## config.mk

```make
export PLATFORM = asap7
export DESIGN_NAME = uart_rx_framed
export DESIGN_NICKNAME = d
export VERILOG_FILES = /design/src/rtl/uart_rx_framed.sv
export SDC_FILE = /design/constraint.sdc
export NUM_CORES = 1
export LEC_CHECK = 0
export ABC_AREA = 0
export BUFFER_PORTS_ARGS = -buffer_cell BUFx2_ASAP7_75t_R
export CAP_MARGIN = 20
export CORE_ASPECT_RATIO = 1.5
export CORE_MARGIN = 1
export CORE_UTILIZATION = 45
export CORNER = BC
export DETAILED_ROUTE_END_ITERATION = 16
export PLACE_DENSITY = 0.68
export SKIP_LAST_GASP = 1
export SYNTH_ARGS = -nofsm -noshare
export SYNTH_HDL_FRONTEND = slang
export SYNTH_SLANG_ARGS = --single-unit
```

## constraint.sdc

```tcl
# times in ps, capacitances in fF
create_clock -name clk_in -period 170 [get_ports clk_in]
set_input_delay 51 -clock clk_in [delete_from_list [all_inputs] [get_ports clk_in]]
set_output_delay 51 -clock clk_in [all_outputs]
set_load 2 [all_outputs]
```

## src/rtl/uart_rx_framed.sv

```systemverilog
// UART receiver with input synchroniser, mid-bit sampling, false-start rejection,
// optional parity, 1/2 stop bits, per-frame parity/framing flags and break handling.
`timescale 1ns/1ps
module uart_rx_framed #(
  parameter int CLK_BAUD_RATIO = 100,
  parameter int DATA_SIZE      = 8,
  parameter int PARITY         = 0,
  parameter int STOP_BITS      = 1,
  parameter int SYNC_STAGES    = 2
) (
  input  logic                 clk_in,
  input  logic                 rst_in,
  input  logic                 rx_in,
  output logic [DATA_SIZE-1:0] data_out,
  output logic                 new_data_out,
  output logic                 busy_out,
  output logic                 parity_err_out,
  output logic                 frame_err_out
);

  localparam int HALF  = CLK_BAUD_RATIO / 2;
  localparam int CNT_W = $clog2(CLK_BAUD_RATIO);
  localparam int BIT_W = (DATA_SIZE > 1) ? $clog2(DATA_SIZE) : 1;

  typedef enum logic [2:0] {S_IDLE, S_START, S_DATA, S_PARITY, S_STOP, S_BREAK} state_e;

  state_e                 state_q, state_d;
  logic [CNT_W-1:0]       cnt_q, cnt_d;
  logic [BIT_W-1:0]       bit_q, bit_d;
  logic                   stop_q, stop_d;
  logic [DATA_SIZE-1:0]   shift_q, shift_d;
  logic                   par_bit_q, par_bit_d;
  logic                   ferr_acc_q, ferr_acc_d;
  logic [SYNC_STAGES-1:0] sync_q, sync_d;
  logic                   prev_q, prev_d;
  logic [DATA_SIZE-1:0]   data_q, data_d;
  logic                   new_q, new_d;
  logic                   busy_q, busy_d;
  logic                   perr_q, perr_d;
  logic                   ferr_q, ferr_d;

  logic rxs;
  logic baud_tick;
  logic frame_bad;
  logic par_calc;

  assign rxs       = sync_q[SYNC_STAGES-1];
  assign baud_tick = (cnt_q == CNT_W'(CLK_BAUD_RATIO - 1));
  assign par_calc  = (^shift_q) ^ par_bit_q;

  always_comb begin
    // NOTE: every _d gets its hold value first so no path through the case infers a latch.
    state_d    = state_q;
    cnt_d      = cnt_q;
    bit_d      = bit_q;
    stop_d     = stop_q;
    shift_d    = shift_q;
    par_bit_d  = par_bit_q;
    ferr_acc_d = ferr_acc_q;
    sync_d     = {sync_q[SYNC_STAGES-2:0], rx_in};
    prev_d     = rxs;
    data_d     = data_q;
    new_d      = 1'b0;
    perr_d     = perr_q;
    ferr_d     = ferr_q;
    frame_bad  = ferr_acc_q | ~rxs;

    case (state_q)
      S_IDLE: begin
        // prev_q resets low, so a line held low out of reset never looks like a start.
        if (prev_q && !rxs) begin
          state_d = S_START;
          cnt_d   = '0;
        end
      end
      S_START: begin
        if (cnt_q == CNT_W'(HALF - 1)) begin
          cnt_d = '0;
          if (rxs) begin
            state_d = S_IDLE;
          end else begin
            state_d    = S_DATA;
            bit_d      = '0;
            ferr_acc_d = 1'b0;
          end
        end else begin
          cnt_d = cnt_q + CNT_W'(1);
        end
      end
      S_DATA: begin
        if (baud_tick) begin
          cnt_d          = '0;
          shift_d[bit_q] = rxs;
          if (bit_q == BIT_W'(DATA_SIZE - 1)) begin
            state_d = (PARITY != 0) ? S_PARITY : S_STOP;
            stop_d  = 1'b0;
          end else begin
            bit_d = bit_q + BIT_W'(1);
          end
        end else begin
          cnt_d = cnt_q + CNT_W'(1);
        end
      end
      S_PARITY: begin
        if (baud_tick) begin
          cnt_d     = '0;
          par_bit_d = rxs;
          state_d   = S_STOP;
          stop_d    = 1'b0;
        end else begin
          cnt_d = cnt_q + CNT_W'(1);
        end
      end
      S_STOP: begin
        if (baud_tick) begin
          cnt_d = '0;
          if (stop_q == 1'(STOP_BITS - 1)) begin
            data_d  = shift_q;
            ferr_d  = frame_bad;
            perr_d  = (PARITY == 1) ? ~par_calc : (PARITY == 2) ? par_calc : 1'b0;
            new_d   = 1'b1;
            state_d = frame_bad ? S_BREAK : S_IDLE;
          end else begin
            stop_d     = 1'b1;
            ferr_acc_d = frame_bad;
          end
        end else begin
          cnt_d = cnt_q + CNT_W'(1);
        end
      end
      S_BREAK: begin
        // Leaving only once the line is high means the next start needs a fresh edge.
        if (rxs) state_d = S_IDLE;
      end
      default: state_d = S_IDLE;
    endcase

    busy_d = (state_d != S_IDLE);
  end

  // NOTE: sequential state uses non-blocking assignments so all flops update together.
  always_ff @(posedge clk_in) begin
    if (rst_in) begin
      state_q    <= S_IDLE;
      cnt_q      <= '0;
      bit_q      <= '0;
      stop_q     <= 1'b0;
      shift_q    <= '0;
      par_bit_q  <= 1'b0;
      ferr_acc_q <= 1'b0;
      sync_q     <= '0;
      prev_q     <= 1'b0;
      data_q     <= '0;
      new_q      <= 1'b0;
      busy_q     <= 1'b0;
      perr_q     <= 1'b0;
      ferr_q     <= 1'b0;
    end else begin
      state_q    <= state_d;
      cnt_q      <= cnt_d;
      bit_q      <= bit_d;
      stop_q     <= stop_d;
      shift_q    <= shift_d;
      par_bit_q  <= par_bit_d;
      ferr_acc_q <= ferr_acc_d;
      sync_q     <= sync_d;
      prev_q     <= prev_d;
      data_q     <= data_d;
      new_q      <= new_d;
      busy_q     <= busy_d;
      perr_q     <= perr_d;
      ferr_q     <= ferr_d;
    end
  end

  assign data_out       = data_q;
  assign new_data_out   = new_q;
  assign busy_out       = busy_q;
  assign parity_err_out = perr_q;
  assign frame_err_out  = ferr_q;

endmodule

```

==> flow_summary_export.csv, run 1 <==
group,metric,value,unit
cells_and_area,layout.filler_cells,290,
outcome,violations,"setup timing",
routing,detailroute.via_count,1933,
pwr,total_power,0.000548,W
clock_network,cts_hold_repair.buffers,0,
routing,drt-pass1-iter-count,2,
worst_setup_path,timing.critical_path.slowest_cell_delay,43,ps
pwr,power_leakage,22.3,nW
die,floorplan.core_area,54.4,um2
global_routing,gr-usage-all-layers,7.05,%
sta,timing.final.crit_share,108,%
pwr,worst_ir_drop_vdd,0.00524,V
flow_run,drv_cap,0,
global_routing,largest_net_degree_at_the_start_of_global_routing,20,
clock_network,clock-root-buffer,"BUFx2_ASAP7_75t_R",
sta,final-max-slew-violation-count,0,
global_routing,grt_first_pass_wirelength,829,um
sta,finalClockSkew,3.95,ps
sta,finalHoldViolCount,0,
routing,antenna_left,0,
clock_network,path_clk_slew,26,ps
sta,max_freq,5460,MHz
clock_network,tritoncts_clock_tree,"done",
global_routing,groute.layer.m4.usage,1.89,%
cells_and_area,fin_util,60.0,%
die,initial_utilization,47.2,%
clock_network,worst_skew_pair_later_pin_latency,39,ps
worst_setup_path,crit_type,"flop to flop",
clock_network,clock_path_buffers,2,
yosys,ff_latch_count_synth,36,
worst_setup_path,crit_path_cell_trace,"AND2x4, OA211x2, OR5x1, XNOR2x2, AND3x1",
pwr,power_density_cells,16800,nW/um2
yosys,syn-instance-count,201,
die,floorplan.die.width,8.17,um
sta,rsz0062_at_grt,"yes",
worst_setup_path,cp-start-kind,"flop",
worst_setup_path,critical_path_buf_inv_count,0,
clock_network,clock_tree.htree_level_count,2,
place,finalWeightedCongestion,0.523,
global_routing,global_route_hottest_layer,"M3",
yosys,netlist_area,25.7,um2
place,place.detailed.hpwl,384,um
global_routing,m2_usage,12.0,%
worst_setup_path,cp-end-kind,"flop",
routing,detail_route.iter0.violations,24,
place,placement.io_buffers,13,
yosys,synth.avg_cell_area,0.128,um2
sta,worst_pin_slew,41.9,ps
cells_and_area,nNetsFinal,245,
cells_and_area,synthToLayoutAreaGrowth,27.2,%
cells_and_area,layout-drive-gt1-share,42.0,%
yosys,yosys.cell_types.count,28,
worst_setup_path,path_delay_family,"simple AND/OR/NAND/NOR gates",
die,die_span_y,11.2,um
clock_network,numCtsBuffers,5,
routing,route.detailed.wl_per_inst,1.63,um
worst_setup_path,arrival,214,ps
min_path,hp-class,"input pin to flop",
sta,postLayoutSetupSlackWorst,-13.2,ps
clock_network,tritoncts_num_sinks,36,
worst_setup_path,critical-path-slowest-cell,"DFFHQNx1_ASAP7_75t_R",
yosys,ys.warnings.count,1,
global_routing,gr-total-overflow,0,
cells_and_area,multi_input_area,14.0,um2
outcome,run_status,"complete, but fails checks",
die,die_area,91.8,um2
sta,hold_worst_slack,21.6,ps
routing,route.detailed.vias_per_inst,6.26,
global_routing,vias_in_the_first_global_route,1926,
die,num_io_pins,15,
cells_and_area,register_area,10.5,um2
sta,finalSetupViolations,16,
routing,drt_wl_total,503,um
sta,min_period,183,ps
yosys,synth_sequential_area_ratio,40.9,%
sta,max_slew_margin,86.9,%
worst_setup_path,r2r_setup_slack,-13,ps
cells_and_area,antennaDiodeCount,0,
yosys,synth.net_count,204,
worst_setup_path,crit_required,201,ps
routing,post-route-drc-count,0,
die,row_cnt,33,
worst_setup_path,timing.critical_path.fanout_max,6,
global_routing,gr_util_m3,17.7,%
layer usage:
metal  wire (um)  up-vias
M1             -      795
M2           166     1028
M3           292       92
M4            30       18
M5            13        0
M6             0        0
M7             0        -
cells in the mapped netlist, drive strengths merged:
cell type	number	area, um2
AO32	1	0.117
NAND2	11	1.02
OA21	4	0.408
NOR3	1	0.160
XNOR2	2	0.321
INV	33	1.44
DFFHQN	36	10.5
OR3	12	1.06
AOI21	1	0.117
OR4	8	0.816
AND3	7	0.612
AND4	12	1.22
OA211	16	1.87
AOI211	6	1.05
OA31	1	0.219
AO21	10	0.875
OAI21	1	0.117
OR2	3	0.262
AND5	6	0.875
OR5	4	0.467
TIELO	1	0.0437
AOI22	1	0.146
AND2	8	0.700
NOR2	5	0.437
BUF	11	0.802
power by group:
part	internal [W]	switching [W]
sequential	0.000319	0.00000140
clock	0.0000901	0.000111
combinational	0.0000105	0.0000151
total	0.000420	0.000128
kinds of logic (layout without fill, tap and decap cells):
group / Yosys count / in the layout / share of synthesized area [%]
xor gates and xnor gates: 2 / 2 / 1.25
DFF: 36 / 36 / 40.9
and+or+nand+nor: 77 / 77 / 29.8
other: 1 / 1 / 0.170
buffers and inverters: 44 / 86 / 8.75
AOI/OAI and AO/OA: 41 / 41 / 19.1
timing repair:
item                       in CTS  in global routing
pin swaps                       6                  8
setup buffers                   5                  1
gates resized for setup         3                  5
setup endpoints to repair      24                 30
cell type report:
class                      count  area share, %
multi-input combinational    120           42.8
clock buffer                   7           2.05
sequential                    36           32.2
tie                            1          0.134
inverter                      33           4.47
clock inverter                 1          0.223
timing repair buffer          45           12.2
tap                           66           5.90
worst paths after layout:
kind | depth (start not counted) | from | endpoint
max | 5 | state_q[1] | cnt_q[6]
min | 2 | rx_in | sync_q[0]
max reg2reg | 5 | state_q[1] | cnt_q[6]
min reg2reg | 1 | sync_q[0] | sync_q[1]
flip-flops by register name, summed over array words and instances, names as in the netlist, 2 cells and up:
signal    count
data_out      8
shift_q       8
cnt_q         7
bit_q         3
state_q       3
sync_q        2
per-stage QoR:
stage / setup slack, ps / TNS [ps] / area [um2] / std cells
after floorplan: -15.2 / -59.3 / 26.7 / 201
after global placement: -12.4 / -160 / 31.0 / 295
after detailed placement: -15.5 / -221 / 31.0 / 295
after CTS: -10.9 / -61.4 / 32.4 / 308
after global routing: -16.6 / -152 / 32.6 / 309
final: -13.2 / -79.1 / 32.6 / 309
cell usage in the layout (no fill, tap or decap), drive strengths merged:
master  count
AND2        8
AND3        7
AND4       12
AND5        6
AO21       10
AO32        1
AOI21       1
AOI211      6
AOI22       1
BUF        52
DFFHQN     36
INV        34
NAND2      11
NOR2        5
NOR3        1
OA21        4
OA211      16
OA31        1
OAI21       1
OR2         3
OR3        12
OR4         8
OR5         4
TIELO       1
XNOR2       2
(Power assumes the default switching activity.)
==> run 2, diff against run 1 <==
- PLACE_DENSITY: 0.68 -> 0.67
==> run 2 against run 1 <==
  * The flow still finishes with violations (setup timing)
  * Fmax grew 2.2%
  * Clock power grew 24%
  * Sequential share of layout area shrank 0.48 points
  * Critical endpoint unchanged
  * Core utilization grew 0.91 points
  * Clock skew shrank 0.65 ps
  * Non-clock buffer count grew 2
  * Register-to-register slack gained 4 ps
  * Final cell count grew 0.97%
  * Via count grew 0.21%
  * Highest routed layer unchanged
  * Largest cell class unchanged
  * Critical path depth is the same
  * Clock-buffer cell count grew 1
==> flow_summary_export.csv, run 2 (synthesized netlist as in run 1, its figures left out) <==
group,metric,value,unit
outcome,run_status,"complete, but fails checks",
outcome,violations,"setup timing",
cells_and_area,antennaDiodeCount,0,
flow_run,drv_cap,0,
cells_and_area,layout.filler_cells,281,
routing,drt_wl_total,482,um
die,initial_utilization,47.2,%
global_routing,gr-total-overflow,0,
sta,max_freq,5580,MHz
worst_setup_path,cp-start-kind,"flop",
sta,postLayoutSetupSlackWorst,-9.26,ps
sta,rsz0062_at_grt,"yes",
pwr,power_frac_seq,53.8,%
routing,detailroute.via_count,1937,
cells_and_area,multi_input_area,14.1,um2
global_routing,gr-usage-all-layers,6.84,%
worst_setup_path,r2r_setup_slack,-9,ps
cells_and_area,nNetsFinal,248,
sta,max_slew_margin,87.0,%
worst_setup_path,crit_required,201,ps
place,place.detailed.hpwl,378,um
pwr,worst_ir_drop_vdd,0.00802,V
clock_network,tritoncts_num_sinks,36,
routing,post-route-drc-count,0,
clock_network,clock-root-buffer,"BUFx2_ASAP7_75t_R",
worst_setup_path,cp-end-kind,"flop",
pwr,swShare,21.2,%
global_routing,vias_in_the_first_global_route,1914,
die,floorplan.die.width,8.17,um
sta,finalHoldViolCount,0,
sta,finalSetupViolations,18,
pwr,p_comb_share,4.4,%
clock_network,cts_hold_repair.buffers,0,
cells_and_area,synthToLayoutAreaGrowth,29.1,%
cells_and_area,register_area,10.5,um2
place,finalWeightedCongestion,0.498,
worst_setup_path,reg2reg_depth,5,
worst_setup_path,timing.critical_path.fanout_max,6,
min_path,hp-class,"input pin to flop",
worst_setup_path,worst_setup_path_endpoint,"cnt_q[6]",
clock_network,path_clk_slew,26,ps
sta,worst_pin_slew,41.7,ps
pwr,power_leakage,23.0,nW
routing,route.detailed.wl_per_inst,1.54,um
sta,final-max-slew-violation-count,0,
sta,timing.final.crit_share,105,%
place,place_ws,-19.8,ps
routing,detail_route.iter0.violations,36,
cells_and_area,mostFrequentLayoutCell,"DFFHQNx1_ASAP7_75t_R",
clock_network,clock_tree.htree_level_count,2,
die,floorplan.core_area,54.4,um2
clock_network,tritoncts_clock_tree,"done",
pwr,power_density_cells,18000,nW/um2
clock_network,worst_skew_pair_later_pin_latency,39,ps
sta,hold_worst_slack,20.9,ps
routing,drt-pass1-iter-count,2,
cells_and_area,layout-drive-gt1-share,42.3,%
clock_network,numCtsBuffers,5,
place,placement.io_buffers,13,
routing,route.detailed.vias_per_inst,6.21,
worst_setup_path,worstSetupStartpoint,"state_q[1]",
die,row_cnt,33,
sta,min_period,179,ps
pwr,p_switching,0.000127,W
global_routing,grt_first_pass_wirelength,804,um
cells_and_area,layout_common_cells,"DFFHQNx1_ASAP7_75t_R, INVx1_ASAP7_75t_R, BUFx3_ASAP7_75t_R",
clock_network,clock_path_buffers,2,
worst_setup_path,crit_type,"flop to flop",
worst_setup_path,r2r-end,"cnt_q[6]",
pwr,internal_power,0.000469,W
die,die_area,91.8,um2
routing,antenna_left,0,
worst_setup_path,reg2reg_from,"state_q[1]",
worst_setup_path,arrival,211,ps
global_routing,largest_net_degree_at_the_start_of_global_routing,19,
pwr,pwr-share-clk,41.9,%
die,num_io_pins,15,
sta,finalClockSkew,3.30,ps
die,die_span_y,11.2,um
[run 2: how the worst min path moves through the flow]
stage | startpoint | end | cells past startpoint
after floorplan | sync_q[0] | sync_q[1] | 1
after global placement | sync_q[0] | sync_q[1] | 1
after detailed placement | sync_q[0] | sync_q[1] | 1
after CTS | rx_in | sync_q[0] | 2
after global routing | rx_in | sync_q[0] | 2
final | rx_in | sync_q[0] | 2
[run 2: power by group through the flow]
| stage | Sequential (W) | Clock, W | Combinational [W] |
|---|---|---|---|
| after CTS | 0.000321 | 0.000253 | 0.0000261 |
| final | 0.000321 | 0.000249 | 0.0000259 |
| after detailed placement | 0.000334 | 0 | 0.0000252 |
| after global routing | 0.000321 | 0.000260 | 0.0000269 |
| after floorplan | 0.000334 | 0 | 0.0000188 |
| after global placement | 0.000334 | 0 | 0.0000249 |
[run 2: worst max-delay path, cell delays in order (launching register included)]
cell	delay, ps
DFFHQNx1_ASAP7_75t_R	44
AND2x4_ASAP7_75t_R	19
OA211x2_ASAP7_75t_R	31
OR5x1_ASAP7_75t_R	37
XNOR2x2_ASAP7_75t_R	23
AND3x1_ASAP7_75t_R	18
[run 2: through the flow]
| stage | cells | utilization [%] | cell area (um2) | TNS [ps] | power [W] |
|---|---|---|---|---|---|
| after floorplan | 201 | - | 26.7 | -59.3 | 0.000353 |
| after detailed placement | 299 | 57.8 | 31.4 | -180 | 0.000359 |
| after CTS | 311 | 60.5 | 32.9 | -49.9 | 0.000599 |
| after global routing | 312 | 61.0 | 33.1 | -156 | 0.000608 |
| final | 312 | 61.0 | 33.1 | -67.9 | 0.000596 |
| after global placement | 299 | 57.8 | 31.4 | -143 | 0.000359 |
[run 2: per-layer routing]
layer / routed length, um / up-vias / track usage (%)
M6: 0 / 0 / 0
M3: 287 / 65 / 17.3
M4: 23 / 12 / 1.80
M2: 156 / 1058 / 11.3
M7: 0 / - / 0
M1: - / 802 / -
M5: 14 / 0 / 2.41
[run 2: cell type report]
type	count	area share [%]
well taps	66	5.81
multi-input cells	121	42.5
repair buffers	47	12.4
clock buffers	8	2.99
flip-flops and latches	36	31.8
tie cells	1	0.132
inverters	33	4.40
[run 2: what timing repair did]
item | 4_1_cts | 5_1_grt
setup endpoints to repair | 23 | 28
resized for setup | 5 | 3
pin swaps | 12 | 18
setup buffers | 3 | 1
cloned | 1 | 0
==> run 3, diff against run 2 <==
--- a/config.mk
+++ b/config.mk
@@ -8,3 +8,3 @@
 export ABC_AREA = 0
-export BUFFER_PORTS_ARGS = -buffer_cell BUFx2_ASAP7_75t_R
+export BUFFER_PORTS_ARGS = -buffer_cell BUFx4_ASAP7_75t_R
 export CAP_MARGIN = 20
@@ -15,3 +15,2 @@
 export DETAILED_ROUTE_END_ITERATION = 16
-export PLACE_DENSITY = 0.67
 export SKIP_LAST_GASP = 1
==> constraint.sdc (replaced) <==
# times in ps, capacitances in fF
create_clock -name clk_in -period 180 [get_ports clk_in]
set_input_delay 54 -clock clk_in [delete_from_list [all_inputs] [get_ports clk_in]]
set_output_delay 54 -clock clk_in [all_outputs]
set_load 5 [all_outputs]
==> run 3 against run 2 <==
  * The run still ends with setup timing unresolved
  * First-iteration DRC count rose by 22%
  * Cell area fell by 3.9%
  * Sequential cell count did not move
  * Wire length rose by 5.4%
  * Sequential share of layout area rose by 1.3 points
  * Via count rose by 1.4%
  * Critical path depth rose by 1
  * Critical path type unchanged
==> flow_summary_export.csv, run 3 (synthesized netlist as in run 1, its figures left out) <==
group,metric,value,unit
die,floorplan.core_area,54.4,um2
routing,route.detailed.wl_per_inst,1.64,um
sta,min_period,181,ps
sta,setup-tns-final,-1.56,ps
sta,postLayoutSetupSlackWorst,-0.861,ps
sta,max_slew_margin,86.0,%
flow_run,drv_cap,0,
cells_and_area,layout-drive-gt1-share,38.3,%
worst_setup_path,r2r_setup_slack,-0.9,ps
sta,max_freq,5530,MHz
worst_setup_path,timing.critical_path.fanout_max,4,
worst_setup_path,r2r-end,"shift_q[7]",
global_routing,vias_in_the_first_global_route,1887,
die,row_cnt,33,
clock_network,cts_hold_repair.buffers,0,
die,initial_utilization,47.2,%
clock_network,tritoncts_clock_tree,"done",
routing,detail_route.iter0.violations,44,
global_routing,gr-usage-all-layers,7.13,%
routing,drt_wl_total,508,um
die,die_span_y,11.2,um
place,placement.io_buffers,13,
clock_network,numCtsBuffers,5,
sta,worst_pin_slew,44.8,ps
clock_network,worst_skew_pair_later_pin_latency,38,ps
worst_setup_path,crit_type,"flop to flop",
min_path,whs_endpoint,"shift_q[2]",
min_path,holdCritStartpoint,"rst_in",
routing,post-route-drc-count,0,
place,finalWeightedCongestion,0.499,
global_routing,gr-total-overflow,0,
pwr,total_power,0.000501,W
clock_network,path_clk_slew,26,ps
place,place.detailed.hpwl,403,um
pwr,power_leakage,22.3,nW
global_routing,largest_net_degree_at_the_start_of_global_routing,18,
pwr,swShare,24.1,%
outcome,run_status,"complete, but fails checks",
worst_setup_path,crit_required,212,ps
die,die_area,91.8,um2
clock_network,clock_tree.htree_level_count,2,
global_routing,grt_first_pass_wirelength,833,um
worst_setup_path,reg2reg_from,"cnt_q[1]",
routing,detailroute.via_count,1965,
routing,route.detailed.vias_per_inst,6.36,
die,num_io_pins,15,
pwr,p_comb_share,5.3,%
sta,finalSetupViolations,2,
worst_setup_path,cp-start-kind,"flop",
sta,final-max-slew-violation-count,0,
min_path,hp-class,"input pin to flop",
clock_network,tritoncts_num_sinks,36,
sta,finalHoldViolCount,0,
pwr,power_density_cells,15700,nW/um2
sta,timing.final.crit_share,100,%
worst_setup_path,cp-end-kind,"flop",
pwr,power_frac_seq,60.4,%
clock_network,clock_path_buffers,2,
routing,drt-pass1-iter-count,2,
routing,antenna_left,0,
sta,rsz0062_at_grt,"yes",
outcome,violations,"setup timing",
worst_setup_path,arrival,213,ps
die,floorplan.die.width,8.17,um
sta,hold_worst_slack,27.8,ps
min_path,whs_path_depth,2,
worst_setup_path,reg2reg_depth,6,
cells_and_area,antennaDiodeCount,0,
pwr,pwr-share-clk,34.3,%
sta,finalClockSkew,3.07,ps
pwr,internal_power,0.000380,W
pwr,p_switching,0.000121,W
cells_and_area,nNetsFinal,245,
pwr,worst_ir_drop_vdd,0.00445,V
cells_and_area,layout_common_cells,"INVx1_ASAP7_75t_R, DFFHQNx1_ASAP7_75t_R, BUFx3_ASAP7_75t_R",
cells_and_area,synthToLayoutAreaGrowth,24.1,%
clock_network,clock-root-buffer,"BUFx2_ASAP7_75t_R",
## run 3: worst max path at each step
stage                      end  cells after the start  slack, ps        from
finish              shift_q[7]                      6       -0.9    cnt_q[1]
global route          cnt_q[6]                      6         -4  state_q[1]
CTS                   cnt_q[6]                      5         -2  state_q[1]
detailed placement    cnt_q[6]                      5         -5    cnt_q[1]
global placement    shift_q[7]                      6         -2    cnt_q[1]
floorplan             cnt_q[6]                      5         -5  state_q[0]
## run 3: per-stage QoR
stage	util (%)	worst slack, ps	instance area [um2]	cells
global placement	56.3	-2.34	30.6	295
floorplan	-	-5.17	25.8	201
CTS	58.2	-1.56	31.7	307
finish	58.6	-0.861	31.9	309
global route	58.6	-4.11	31.9	309
detailed placement	56.3	-5.01	30.6	295
## run 3: what timing repair did
action / in CTS / in global routing
setup buffers: 4 / 2
gates resized for setup: 0 / 1
pin swaps: 4 / 6
endpoints found under the setup margin: 7 / 13
## run 3: power groups by stage
stage	combinational [W]	sequential (W)	clock (W)
global route	0.0000278	0.000303	0.000183
finish	0.0000267	0.000303	0.000172
CTS	0.0000266	0.000303	0.000174
floorplan	0.0000183	0.000315	0
detailed placement	0.0000256	0.000315	0
global placement	0.0000255	0.000315	0
## run 3: area by class of cell
cell class              count  area (um2)
inverters                  33        1.44
fillers                   308        22.5
clock buffers               7       0.598
clock inverters             1      0.0729
repair buffers             45        4.24
flip-flops and latches     36        10.5
multi-input cells         120        13.0
well taps                  66        1.92
tie cells                   1      0.0437
## run 3: worst max-delay path, cell delays in order, from the launching register on
cell and delay [ps]:
DFFHQNx2_ASAP7_75t_R 50, OR2x2_ASAP7_75t_R 22, OR5x1_ASAP7_75t_R 35, BUFx3_ASAP7_75t_R 18
OR3x1_ASAP7_75t_R 22, NAND2x1_ASAP7_75t_R 8, OA211x2_ASAP7_75t_R 20
## run 3: layer usage
layer | global-route usage (%) | vias up | routed length (um)
M5 | 2.22 | 0 | 12
M3 | 18.6 | 87 | 306
M4 | 1.66 | 12 | 24
M2 | 11.5 | 1071 | 165
M6 | 0 | 0 | 0
M1 | - | 795 | -
M7 | 0 | - | 0
